<file path="config.mk">
export PLATFORM = ihp-sg13g2
export DESIGN_NAME = operand_loader_flat
export DESIGN_NICKNAME = d
export VERILOG_FILES = /design/src/rtl/operand_loader_if.sv /design/src/rtl/operand_loader.sv /design/src/flat_wrapper.sv
export SDC_FILE = /design/constraint.sdc
export NUM_CORES = 1
export LEC_CHECK = 0
export ABC_AREA = 1
export BUFFER_PORTS_ARGS = -buffer_cell sg13g2_buf_2
export CAP_MARGIN = 15
export CORE_AREA = 18 18 81 84
export CTS_BUF_LIST = sg13g2_buf_8
export CTS_CLUSTER_SIZE = 7
export DETAILED_ROUTE_END_ITERATION = 6
export DIE_AREA = 0 0 99 102
export GPL_TIMING_DRIVEN = 1
export MAX_ROUTING_LAYER = Metal4
export PLACE_DENSITY = 0.62
export SLEW_MARGIN = 20
export SYNTH_ARGS = -nofsm -noshare
export SYNTH_HDL_FRONTEND = slang
export SYNTH_SLANG_ARGS = --single-unit
</file>
<file path="constraint.sdc">
create_clock -name clk -period 0.9 [get_ports clk]
set_clock_uncertainty 0.15 [all_clocks]
set_input_delay 0.045 -clock clk [delete_from_list [all_inputs] [get_ports clk]]
set_output_delay 0.045 -clock clk [all_outputs]
set_load 0.01 [all_outputs]
</file>
<file path="src/rtl/operand_loader_if.sv">
// operand_loader_if: key/switch inputs and latched operand outputs of the operand loader
// master: board side, drives key_n, sw_in, sw_mode and observes the latched operand set
// slave : loader side, samples the keys and switches and drives a, b, mode, cin, valid, state
interface operand_loader_if;
   logic [1:0] key_n;
   logic [3:0] sw_in;
   logic [1:0] sw_mode;
   logic [3:0] a;
   logic [3:0] b;
   logic [1:0] mode;
   logic       cin;
   logic       valid;
   logic [1:0] state;
   modport master (output key_n, sw_in, sw_mode, input a, b, mode, cin, valid, state);
   modport slave (input key_n, sw_in, sw_mode, output a, b, mode, cin, valid, state);
endinterface

</file>
<file path="src/rtl/operand_loader.sv">
// operand_loader: sequences pushbutton entry of operands A, B, operation select and carry-in
// clk, rst : clock and asynchronous active-high reset
// bus      : slave side of operand_loader_if; key_n[0]=enter, key_n[1]=clear (active-low),
//            sw_in/sw_mode switches in; registered a, b, mode, cin, valid, state out
// LOADER_DEBOUNCE_EN: when defined each key is debounced over DB_CYCLES cycles;
//            otherwise the press event comes straight from the synchronized key level
module operand_loader #(
   parameter int DB_CYCLES = 1000000,
   parameter int DB_W = 20
) (
   input logic clk,
   input logic rst,
   operand_loader_if.slave bus
);
   typedef enum logic [1:0] {LOAD_A = 2'b00, LOAD_B = 2'b01, LOAD_OP = 2'b10, RUN = 2'b11} state_t;
   state_t st;
   logic [1:0] s1, s2, lvl, lvl_q, press;
   logic [3:0] a, b;
   logic [1:0] mode;
   logic cin, valid;
   always_ff @(posedge clk or posedge rst)
      if (rst) begin
         s1 <= 2'b11;
         s2 <= 2'b11;
      end else begin
         s1 <= bus.key_n;
         s2 <= s1;
      end
`ifdef LOADER_DEBOUNCE_EN
   for (genvar k = 0; k < 2; k++) begin : g_db
      logic [DB_W-1:0] cnt;
      logic d;
      always_ff @(posedge clk or posedge rst)
         if (rst) begin
            cnt <= '0;
            d <= 1'b1;
         end else if (s2[k] == d) cnt <= '0;
         else if (cnt == DB_W'(DB_CYCLES - 1)) begin
            cnt <= '0;
            d <= s2[k];
         end else cnt <= cnt + 1'b1;
      assign lvl[k] = d;
   end
`else
   logic unused_db;
   assign unused_db = ^{32'(DB_CYCLES), 32'(DB_W)};
   assign lvl = s2;
`endif
   always_ff @(posedge clk or posedge rst)
      if (rst) lvl_q <= 2'b11;
      else lvl_q <= lvl;
   // one pulse per debounced falling edge; releases are ignored
   assign press = lvl_q & ~lvl;
   // clear is checked first so a simultaneous enter is dropped
   always_ff @(posedge clk or posedge rst)
      if (rst) begin
         st <= LOAD_A;
         a <= '0;
         b <= '0;
         mode <= '0;
         cin <= 1'b0;
         valid <= 1'b0;
      end else if (press[1]) begin
         st <= LOAD_A;
         a <= '0;
         b <= '0;
         mode <= '0;
         cin <= 1'b0;
         valid <= 1'b0;
      end else if (press[0])
         case (st)
            LOAD_A: begin
               a <= bus.sw_in;
               st <= LOAD_B;
            end
            LOAD_B: begin
               b <= bus.sw_in;
               st <= LOAD_OP;
            end
            LOAD_OP: begin
               // the downstream mux has only three inputs, so 11 folds to ripple add
               mode <= (&bus.sw_mode) ? 2'b00 : bus.sw_mode;
               cin <= bus.sw_in[0];
               valid <= 1'b1;
               st <= RUN;
            end
            default: begin
               valid <= 1'b0;
               st <= LOAD_A;
            end
         endcase
   assign bus.a = a;
   assign bus.b = b;
   assign bus.mode = mode;
   assign bus.cin = cin;
   assign bus.valid = valid;
   assign bus.state = st;
endmodule

</file>
<file path="src/flat_wrapper.sv">
// flat-port wrapper written by rule: the top's interface ports become plain ports
module operand_loader_flat 
#(
   parameter int DB_CYCLES = 1000000,
   parameter int DB_W = 20
)
  (clk, rst, bus_key_n, bus_sw_in, bus_sw_mode, bus_a, bus_b, bus_mode, bus_cin, bus_valid, bus_state);
  operand_loader_if bus_i ();
  input logic clk;
  input logic rst;
  input wire logic [$bits(bus_i.key_n)-1:0] bus_key_n;
  input wire logic [$bits(bus_i.sw_in)-1:0] bus_sw_in;
  input wire logic [$bits(bus_i.sw_mode)-1:0] bus_sw_mode;
  output wire logic [$bits(bus_i.a)-1:0] bus_a;
  output wire logic [$bits(bus_i.b)-1:0] bus_b;
  output wire logic [$bits(bus_i.mode)-1:0] bus_mode;
  output wire logic [$bits(bus_i.cin)-1:0] bus_cin;
  output wire logic [$bits(bus_i.valid)-1:0] bus_valid;
  output wire logic [$bits(bus_i.state)-1:0] bus_state;
  assign bus_i.key_n = bus_key_n;
  assign bus_i.sw_in = bus_sw_in;
  assign bus_i.sw_mode = bus_sw_mode;
  assign bus_a = bus_i.a;
  assign bus_b = bus_i.b;
  assign bus_mode = bus_i.mode;
  assign bus_cin = bus_i.cin;
  assign bus_valid = bus_i.valid;
  assign bus_state = bus_i.state;
  operand_loader #(.DB_CYCLES(DB_CYCLES), .DB_W(DB_W)) u_core (.clk(clk), .rst(rst), .bus(bus_i));
endmodule
</file>
Yosys cells after proc, flatten, opt, wreduce, memory -nomap -nowiden
Cells that the tools add are included.
W data, S select, Z words.
{"block": "word_totals", "reg_bits": 20, "input_bits": 10, "output_inout_bits": 14, "word_cells": 44}
{"block": "op_classes", "n_eq_ne": 3, "n_mux": 19, "n_bitwise": 2, "n_reduce_logical": 11}
{"cell": "$mux W4", "n": 6}
{"cell": "$mux W2", "n": 6}
{"cell": "$reduce_and A2 Y1", "n": 5}
{"cell": "$reduce_bool A2 Y1", "n": 4}
{"cell": "$pmux W2 S3", "n": 1}
{"cell": "$mux W1", "n": 5}
{"cell": "$and A2 B2 Y2", "n": 1}
{"cell": "$eq A2 B1 Y1 const B", "n": 1}
{"cell": "$eq A2 B2 Y1 const B", "n": 1}
{"cell": "$logic_not A2 Y1", "n": 1}
{"cell": "$ne A2 B1 Y1 const B", "n": 1}
{"cell": "$not A2 Y2", "n": 1}
{"cell": "$pmux W1 S2", "n": 1}
{"cell": "$reduce_or A2 Y1", "n": 1}

Depth between registers and ports, before layout
Gate-level depths: netlist of run 1.
{"block": "logic_depth", "depth_word": 5, "ltp_mapped": 6, "mapped_depth_nobuf": 6}

Worst setup path before layout of run 1
OpenSTA, ideal clock, no wires.
{"block": "synth_timing", "path_type": "flip-flop to flip-flop", "from": "reg u_core.st[0], in the netlist u_core.bus.state[0]", "to": "reg u_core.b[1], in the netlist u_core.bus.b[1]", "setup_time_ns": 0.117, "arrival_time_ns": 0.570, "required_ns": 0.633, "slack_ns": 0.063, "stages_incl_launch_ff": 7, "path_buffers": 0, "synth_period_minus_slack_ns": 0.837, "path_cell_list": "dfrbpq_1 inv_2 nor2_1 nand2_2 inv_4 nand2_1 nand2_1"}
{"block": "synth_via", "elab_chain_cells": 3}
{"item": "from (decl)", "line": "operand_loader.sv:16", "rtl": "state_t st;"}
{"item": "from (signal assigned)", "line": "operand_loader.sv:57", "rtl": "st <= LOAD_A;"}
{"item": "from (signal assigned)", "line": "operand_loader.sv:64", "rtl": "st <= LOAD_A;"}
{"item": "from (signal assigned)", "line": "operand_loader.sv:74", "rtl": "st <= LOAD_B;"}
{"item": "$eq A2 B1 Y1", "line": "operand_loader.sv:71", "rtl": "case (st)"}
{"item": "$reduce_bool A2 Y1 (no source line)"}
{"item": "$reduce_and A2 Y1 (no source line)"}
{"item": "to (signal assigned)", "line": "operand_loader.sv:77", "rtl": "b <= bus.sw_in;"}
{"item": "to (decl)", "line": "operand_loader.sv:18", "rtl": "logic [3:0] a, b;"}
No other way between the ends.
A chain may end at the register's enable or synchronous reset.

Worst setup path in the final report of run 1
{"block": "layout_timing", "from": "reg u_core.s2[0], in the netlist u_core.lvl[0]", "to": "reg u_core.b[2], in the netlist u_core.bus.b[2]"}
{"block": "layout_via", "elab_chain_cells": 4}
{"item": "from (decl)", "line": "operand_loader.sv:17", "rtl": "logic [1:0] s1, s2, lvl, lvl_q, press;"}
{"item": "from (signal assigned)", "line": "operand_loader.sv:24", "rtl": "s2 <= 2'b11;"}
{"item": "from (signal assigned)", "line": "operand_loader.sv:27", "rtl": "s2 <= s1;"}
{"item": "$not A2 Y2", "line": "operand_loader.sv:53", "rtl": "assign press = lvl_q & ~lvl;"}
{"item": "$and A2 B2 Y2", "line": "operand_loader.sv:53"}
{"item": "$reduce_bool A2 Y1 (no source line)"}
{"item": "$reduce_and A2 Y1 (no source line)"}
No other way between the ends.

==> metrics.cfg, run 1 <==
[placement]
place_inst=121
placed_area_mm2=0.00184
port_buffers=23
gp_congestion=0.596
hpwl_um=2090

[floorplan]
core-area_mm2=0.00401
io_pins=24
row_count=17
die_w_um=99
tap_cells=0
dieArea_mm2=0.0101
start_util_pct=39.6
fp.dieH_um=102

[layout]
fin_area_mm2=0.00211
instances_no_fill=136
area_growth_pct=32.8
fin_util_pct=52.6
nNetsFinal=148
diodes=0
final_cell_mix=24 x nand2_1, 24 x buf_2, 17 x dfrbpq_1, 14 x nand3_1, 9 x nand2_2
n_fill_cell=234
drive_gt1_share_pct=38.2

[critical_path]
start_kind=flop
cp.required_ps=770
cp_data_arrival_time_ps=750
path_max_fanout=6
end_kind=flop
critical_path_class=reg -> reg

[timing]
finalMaxSlewViolations=0
setup_tns_ps=0
min_period_ps=874
slew_headroom_pct=92.8
clock.fmax_mhz=1140
worst_pin_slew_ps=180
setup-violations-final=0
rsz0062_at_grt=true
final_hold_viol_count=0
drv_fanout=0
timing.final.crit_share_pct=97.1

[logic_synthesis]
synth_mux_area_share_pct=0
yosysWarnings=1
synth-compound-area-share_pct=1.14
synth.distinct_cells=14
synth.avg_cell_area_um2=17.1
synth_fp_nets=103
seq_area_frac_synth_pct=61.7
yosys.area_share.simple_pct=30.6
synthXorXnorAreaFrac_pct=0
syn_area_mm2=0.00159
synth_comb_area_leader=simple AND/OR/NAND/NOR gates
synth.ff_latch_count=20
postSynthCellCount=93

[job]
drv_cap=0

[detailed_routing]
via_count=691
metal4_length_um=42
wire_per_inst_um=20.5
ant_nets=0
drt_wl_total_um=2780
metal2Wirelength_um=1660
dr.first_iter.drc_count=34
vias_per_cell=5.08
first_pass_iters=4
post-route-drc-count=0
highest_layer=Metal4
wl_metal3_um=1080

[grt]
grt_pass1_wl_um=4510
grt_pass1_vias=707
track_usage_pct=5.93
gr-total-overflow=0
antenna_found_initial=0
grt_max_degree=9

[pwr]
vdd_drop_max_mv=13.7
finalPower_mw=2.18
power.density_mw_per_mm2=1040
p_leak_nw=132

[clock_tree]
tritoncts=built
cts.clk_slew.worst_paths_ps=30
cts.path.max_buffers=2
cts-root-buf=buf_8
h-tree-depth=2
clock_sinks=20
numCtsBuffers=5
clk_latency_ps=140

[min_path]
hp-class=in -> reg

[run_status]
status=completed

[what timing repair did]
item / in CTS / in global routing
setup buffers: 1 / 4
gates resized for setup: 1 / 9
pin swaps: 2 / 4
hold endpoints to repair: 5 / 0
hold buffers: 5 / 0
setup endpoints to repair: 8 / 11
[path summary, 6_finish.rpt]
| path | cells after the start | startpoint | endpoint | slack (ps) |
|---|---|---|---|---|
| max in group asynchronous | 3 | rst | u_core.bus.a[0]$_DFFE_PP0P_ | 320 |
| worst max register to register | 6 | u_core.lvl[0]$_DFF_PP1_ | u_core.bus.b[2]$_DFFE_PP0P_ | 30 |
| worst max-delay path | 6 | u_core.lvl[0]$_DFF_PP1_ | u_core.bus.b[2]$_DFFE_PP0P_ | 30 |
| worst min register to register | 0 | u_core.s1[1]$_DFF_PP1_ | u_core.lvl[1]$_DFF_PP1_ | 40 |
| min in group asynchronous | 2 | rst | u_core.lvl[0]$_DFF_PP1_ | 30 |
| worst min-delay path | 4 | bus_sw_in[3] | u_core.bus.a[3]$_DFFE_PP0P_ | 9 |
[where the power goes]
group / total, mW / switching, mW / internal, mW
logic: 0.222 / 0.113 / 0.108
clock network: 0.628 / 0.220 / 0.408
registers: 1.33 / 0.0336 / 1.30
total: 2.18 / 0.367 / 1.82
[area by class of cell]
| class | instances | area (um2) | share of cell area [%] |
|---|---|---|---|
| flip-flops and latches | 20 | 985 | 46.7 |
| multi-input cells | 61 | 530 | 25.1 |
| clock buffers | 5 | 118 | 5.59 |
| inverters | 11 | 79.8 | 3.79 |
| repair buffers | 39 | 396 | 18.8 |
[registers in the layout, summed over array words and instances, names as in the netlist]
name              flops
u_core.bus.valid      1
u_core.bus.state      2
u_core.bus.a          4
u_core.s1             2
u_core.lvl_q          2
u_core.bus.cin        1
u_core.lvl            2
u_core.bus.b          4
u_core.bus.mode       2
[cells in the mapped netlist]
| cell type | number | area, um2 |
|---|---|---|
| a21oi_1 | 2 | 18.1 |
| nand3_1 | 14 | 127 |
| inv_2 | 2 | 14.5 |
| inv_1 | 6 | 32.7 |
| nor2_1 | 6 | 43.5 |
| nor2b_2 | 1 | 12.7 |
| nor2b_1 | 3 | 27.2 |
| nor2_2 | 1 | 10.9 |
| inv_4 | 3 | 32.7 |
| buf_8 | 1 | 23.6 |
| nand2_2 | 4 | 43.5 |
| nand2_1 | 29 | 210 |
| nand4_1 | 1 | 10.9 |
| dfrbpq_1 | 20 | 980 |
[per-stage QoR]
| step | setup WS (ps) | hold WS (ps) |
|---|---|---|
| after global placement | 13.3 | 3.06 |
| after global routing | -37.0 | 19.5 |
| after detailed placement | -12.0 | 6.42 |
| after CTS | 13.8 | 9.19 |
| final | 26.3 | 8.86 |
| after floorplan | 62.6 | -54.2 |
[layer usage]
| metal | track usage [%] | vias to the layer above |
|---|---|---|
| Metal1 | - | 393 |
| Metal4 | 0 | 0 |
| Metal2 | 11.8 | 290 |
| Metal3 | 5.98 | 8 |
| Metal5 | - | - |
[worst max-delay path, stage by stage (launching register included)]
cell and delay [ps]:
dfrbpq_2 200, inv_4 30, nor2_2 100, nand2_2 140
inv_4 50, nand2_1 50, nand2_1 40
[kinds of logic after synthesis]
group | Yosys count
buffers and inverters | 12
DFF | 20
and+or+nand+nor | 59
AOI/OAI and AO/OA | 2
Power figures use the tool's default switching activity.
==> run 2: changes to the inputs <==
- ABC_AREA: 1 -> default
- PLACE_DENSITY: 0.62 -> 0.6
- TNS_END_PERCENT: default -> 30
==> run 2 against run 1 <==
  * The run now ends with negative setup slack unresolved
  * Design area decreased by 2.6%
  * Global-route usage fell by 0.35 points
  * Critical path depth is 3 lower
  * Register-to-register slack lost 60 ps
  * Power is 6.6% higher
  * Flip-flop and latch count unchanged
  * Critical endpoint is now u_core.bus.b[1]$_DFFE_PP0P_
  * Largest cell class unchanged
  * Highest routed layer is now Metal3
==> metrics.cfg, run 2 <==
[clock_tree]
clk_latency_ps=140
tritoncts=built
clock_sinks=20
cts.clk_slew.worst_paths_ps=30
numCtsBuffers=5
cts.path.max_buffers=2
h-tree-depth=2
cts-root-buf=buf_8

[detailed_routing]
drt_wl_total_um=2590
metal4_length_um=0
ant_nets=0
vias_per_cell=5.02
post-route-drc-count=0
metal2Wirelength_um=1590
wl_metal3_um=995
dr.first_iter.drc_count=21
via_count=597
first_pass_iters=4
wire_per_inst_um=21.7

[pwr]
p_leak_nw=132
finalPower_mw=2.33
vdd_drop_max_mv=8.30
power.density_mw_per_mm2=1130

[logic_synthesis]
synth.avg_cell_area_um2=21.9
synth_top_area_cell=dfrbpq_1
synthFlopType=dfrbpq_1
seq_area_frac_synth_pct=64.1
synth.distinct_cells=19
yosysMostFrequentCell=dfrbpq_1
yosysTopAreaCellShare_pct=64.1
synth_fp_nets=80
ys_top_cells_by_area=dfrbpq_1 64%, mux2_1 11%, and2_1 8.3%
synth.ff_latch_count=20
postSynthCellCount=70
synth_common_cells=20 x dfrbpq_1, 14 x and2_1, 9 x mux2_1
yosysWarnings=1
syn_area_mm2=0.00153

[layout]
nNetsFinal=128
instances_no_fill=119
final_common_cell=buf_2
area_growth_pct=34.3
fin_util_pct=51.2
reg_top3=u_core.bus.a: 4 flops, u_core.bus.b: 4 flops
diodes=0
drive_gt1_share_pct=33.6
final_cell_mix=27 x buf_2, 16 x dfrbpq_1, 13 x and2_1, 11 x buf_1, 9 x mux2_1

[placement]
place_ws_ps=-38.6
port_buffers=23
gp_congestion=0.580
place_inst=105
hpwl_um=1870

[timing]
drv_fanout=0
timing.final.crit_share_pct=104
slew_headroom_pct=91.0
clock.fmax_mhz=1070
worst_slack_ps=-35.1
finalMaxSlewViolations=0
rsz0062_at_grt=true
min_period_ps=935
worst_pin_slew_ps=227
setup-violations-final=5
final_hold_viol_count=0

[floorplan]
start_util_pct=38.1
fp.dieH_um=102
die_w_um=99
row_count=17
tap_cells=0
dieArea_mm2=0.0101
io_pins=24
core-area_mm2=0.00401

[job]
drv_cap=0

[critical_path]
critical_path_class=reg -> reg
slowest_stage=mux2_1
end_kind=flop
path_max_fanout=4
start_kind=flop
cp_data_arrival_time_ps=810
cp.required_ps=770
path_cells=nand3b_1, nor2_2, mux2_1
max_stage_delay_ps=200

[grt]
grt_pass1_wl_um=4260
grt_max_degree=9
grt_pass1_vias=644
antenna_found_initial=0
track_usage_pct=5.59
gr-total-overflow=0

[run_status]
status=finished with violations
violations=negative setup slack

[min_path]
hp-class=in -> reg

[run 2: changes by cell type in the layout (fill, tap and decap cells not counted), sizes merged, moves of 4 or more]
cell,change
and2,+14
buf,+5
inv,-4
mux2,+9
nand2,-33
nand3,-14
[run 2: final timing paths]
kind	start	end	slack (ps)	cells after the start
max	u_core.lvl_q[0]$_DFF_PP1_	u_core.bus.b[1]$_DFFE_PP0P_	-40	3
min	bus_sw_mode[0]	u_core.bus.mode[0]$_DFFE_PP0P_	20	4
max reg2reg	u_core.lvl_q[0]$_DFF_PP1_	u_core.bus.b[1]$_DFFE_PP0P_	-40	3
min reg2reg	u_core.s1[1]$_DFF_PP1_	u_core.lvl[1]$_DFF_PP1_	40	0
max in group asynchronous	rst	u_core.bus.b[0]$_DFFE_PP0P_	280	3
min in group asynchronous	rst	u_core.lvl_q[1]$_DFF_PP1_	110	2
[run 2: through the flow]
stage,cell area [um2],hold slack [ps],setup TNS (ps)
floorplan,1530,-54.2,-234
global placement,1830,3.94,-144
detailed placement,1830,5.30,-142
CTS,2040,8.46,-112
global route,2050,24.0,-667
finish,2050,24.7,-121
[run 2: logic make-up (layout without fill, tap and decap cells)]
kind of cell              count (synthesis)  count (layout)  share of synthesized area [%]
AOI/OAI and AO/OA                         5               5                           3.08
xor gates and xnor gates                  2               2                           1.90
buffers and inverters                     6              55                           2.97
DFF                                      20              20                           64.1
muxes                                     9               9                           10.7
and+or+nand+nor                          28              28                           17.3
[run 2: final cells by class]
type	instances	area (um2)
fill	243	1960
sequential	20	987
multi-input combinational	44	506
timing repair buffer	43	405
clock buffer	5	118
inverter	4	21.8
clock inverter	3	16.3
[run 2: what timing repair did]
action,in CTS,in global routing
endpoints found under the hold margin,4,0
hold buffers,4,0
setup buffers,1,1
resized for setup,4,2
pin swaps,2,1
setup endpoints to repair,9,14
[run 2: layer usage]
| metal | GRT usage (%) | up-vias | share of wire, % |
|---|---|---|---|
| Metal1 | - | 344 | - |
| Metal2 | 11.3 | 253 | 62 |
| Metal3 | 5.50 | 0 | 38 |
| Metal4 | 0 | 0 | 0 |
| Metal5 | - | - | 0 |
[run 2: power breakdown]
part / internal (mW) / switching (mW) / total, mW
logic: 0.173 / 0.133 / 0.305
registers: 1.34 / 0.0357 / 1.37
clock network: 0.419 / 0.234 / 0.653
total: 1.93 / 0.402 / 2.33
[run 2: worst max-delay path, delay by kind of cell, from the launching register on]
kind / cells / cell delay, ps
DFF: 1 / 180
and+or+nand+nor: 2 / 280
muxes: 1 / 200
==> run 3: changes to the inputs <==
- ABC_AREA: default -> 1
- PLACE_DENSITY: 0.6 -> default
==> run 3 against run 2 <==
  * The run still ends with negative setup slack unresolved
  * Combinational power decreased by 28%
  * Routed wire length increased by 6.0%
  * Final cell count is 13% higher
  * Worst setup slack gained 31 ps
  * Die area is the same
  * Sequential share of layout area fell by 1.0 points
  * Global-route usage is 0.14 points higher
  * Worst hold slack got worse by 24 ps
  * Design area rose by 1.9%
  * Clock-buffer cell count is the same
  * Core utilization increased by 1.0 points
  * Register-to-register slack better by 30 ps
  * Largest power group unchanged
==> metrics.cfg, run 3 (synthesis gave the netlist of run 1 again) <==
[run_status]
status=finished with violations
violations=negative setup slack

[detailed_routing]
dr.first_iter.drc_count=19
drt_wl_total_um=2740
via_count=682
first_pass_iters=4
ant_nets=0
post-route-drc-count=0
vias_per_cell=5.05
wire_per_inst_um=20.3

[placement]
gp_congestion=0.650
port_buffers=23
place_ws_ps=-0.521
placed_area_mm2=0.00186
hpwl_um=2190

[timing]
slew_headroom_pct=92.8
timing.final.crit_share_pct=100
worst_slack_ps=-3.84
min_period_ps=904
clock.fmax_mhz=1110
rsz0062_at_grt=true
setup-violations-final=1
finalMaxSlewViolations=0
worst_pin_slew_ps=181
setup_tns_ps=-3.84
drv_fanout=0
final_hold_viol_count=0
worst_hold_slack_ps=1.17

[pwr]
cellInternalPower_mw=1.81
switching_share_pct=16.6
finalPower_mw=2.17
p_leak_nw=131
pwr-share-comb_pct=10.1
p_seq_share_pct=61.4
switchingPower_uw=360
power.density_mw_per_mm2=1040
clkPwrFrac_pct=28.5
vdd_drop_max_mv=11.3

[min_path]
hp-class=in -> reg
hold_depth=5

[layout]
final_cell_mix=23 x buf_2, 22 x nand2_1, 17 x dfrbpq_1, 14 x nand3_1, 11 x nand2_2
multi_input_area_um2=533
area_growth_pct=31.9
final_common_cell=buf_2
reg_top3=u_core.bus.a: 4 flops, u_core.bus.b: 4 flops
area.sequential_um2=985
fin_area_mm2=0.00209
nNetsFinal=147
drive_gt1_share_pct=38.5
n_fill_cell=240
diodes=0

[critical_path]
endpoint=u_core.bus.state[1]$_DFFE_PP0P_
reg2reg_depth=5
start_kind=flop
worst_r2r_endpoint=u_core.bus.state[1]$_DFFE_PP0P_
path_max_fanout=6
r2r_start=u_core.lvl[0]$_DFF_PP1_
cp_data_arrival_time_ps=770
end_kind=flop
critical_path_class=reg -> reg
cp.required_ps=770
startpoint=u_core.lvl[0]$_DFF_PP1_
r2r_setup_slack_ps=-4

[floorplan]
tap_cells=0
row_count=17
io_pins=24
core-area_mm2=0.00401
fp.dieH_um=102
die_w_um=99
start_util_pct=39.6
dieArea_mm2=0.0101

[job]
drv_cap=0

[clock_tree]
numCtsBuffers=5
tritoncts=built
clock_sinks=20
cts.clk_slew.worst_paths_ps=30
cts-root-buf=buf_8
h-tree-depth=2
cts.path.max_buffers=2
clk_latency_ps=140

[grt]
grt_max_degree=9
grt_pass1_vias=738
grt_pass1_wl_um=4530
gr-total-overflow=0
track_usage_pct=5.73
antenna_found_initial=0

[run 3: cell count changes in the layout (fill, tap and decap cells not counted), sizes merged, moves of 2 or more]
cell and delta:
inv +4, buf -4, nand3b -2, o21ai -2
nand2 +33, mux2 -9, nand3 +14, and2 -14
[run 3: power groups by stage]
stage | Sequential [mW] | Clock (mW) | Combinational (mW)
after detailed placement | 1.34 | 0 | 0.206
after global routing | 1.34 | 0.673 | 0.249
after floorplan | 1.35 | 0 | 0.0930
final | 1.33 | 0.621 | 0.219
after CTS | 1.33 | 0.633 | 0.215
after global placement | 1.34 | 0 | 0.202
[run 3: per-stage QoR]
step	cells	utilization, %
2_1_floorplan	93	-
3_3_place_gp	123	46.5
3_5_place_dp	123	46.5
4_1_cts	131	50.7
5_1_grt	135	52.2
6_report	135	52.2
[run 3: layout make-up]
cell class	instances	share of cell area [%]
Clock buffer	5	5.63
Multi-Input combinational cell	61	25.5
Inverter	11	3.81
Sequential cell	20	47.1
Timing Repair Buffer	38	18.0
[run 3: critical path, stage by stage, from the launching register on]
cell and delay, ps:
dfrbpq_2 200, inv_4 30, nor2_2 110, nand2_2 140
buf_1 100, a21oi_1 50
[run 3: how the worst min path moves through the flow]
stage | startpoint | to
6_report | bus_sw_mode[1] | u_core.bus.mode[1]$_DFFE_PP0P_
5_1_grt | bus_sw_in[2] | u_core.bus.b[2]$_DFFE_PP0P_
4_1_cts | bus_sw_mode[1] | u_core.bus.mode[1]$_DFFE_PP0P_
3_5_place_dp | bus_key_n[0] | u_core.s1[0]$_DFF_PP1_
3_3_place_gp | bus_key_n[0] | u_core.s1[0]$_DFF_PP1_
2_1_floorplan | bus_key_n[0] | u_core.s1[0]$_DFF_PP1_
[run 3: routing by layer]
metal | GRT usage (%) | wire (um) | vias up
Metal2 | 10.9 | 1610 | 277
Metal4 | 0 | 18 | 0
Metal1 | - | - | 399
Metal5 | - | 0 | -
Metal3 | 6.21 | 1110 | 6
[run 3: what timing repair did]
action,4_1_cts,5_1_grt
endpoints found under the setup margin,8,13
pin swaps,1,4
hold buffers,3,0
gates resized for setup,1,10
setup buffers,0,4
hold endpoints to repair,3,0
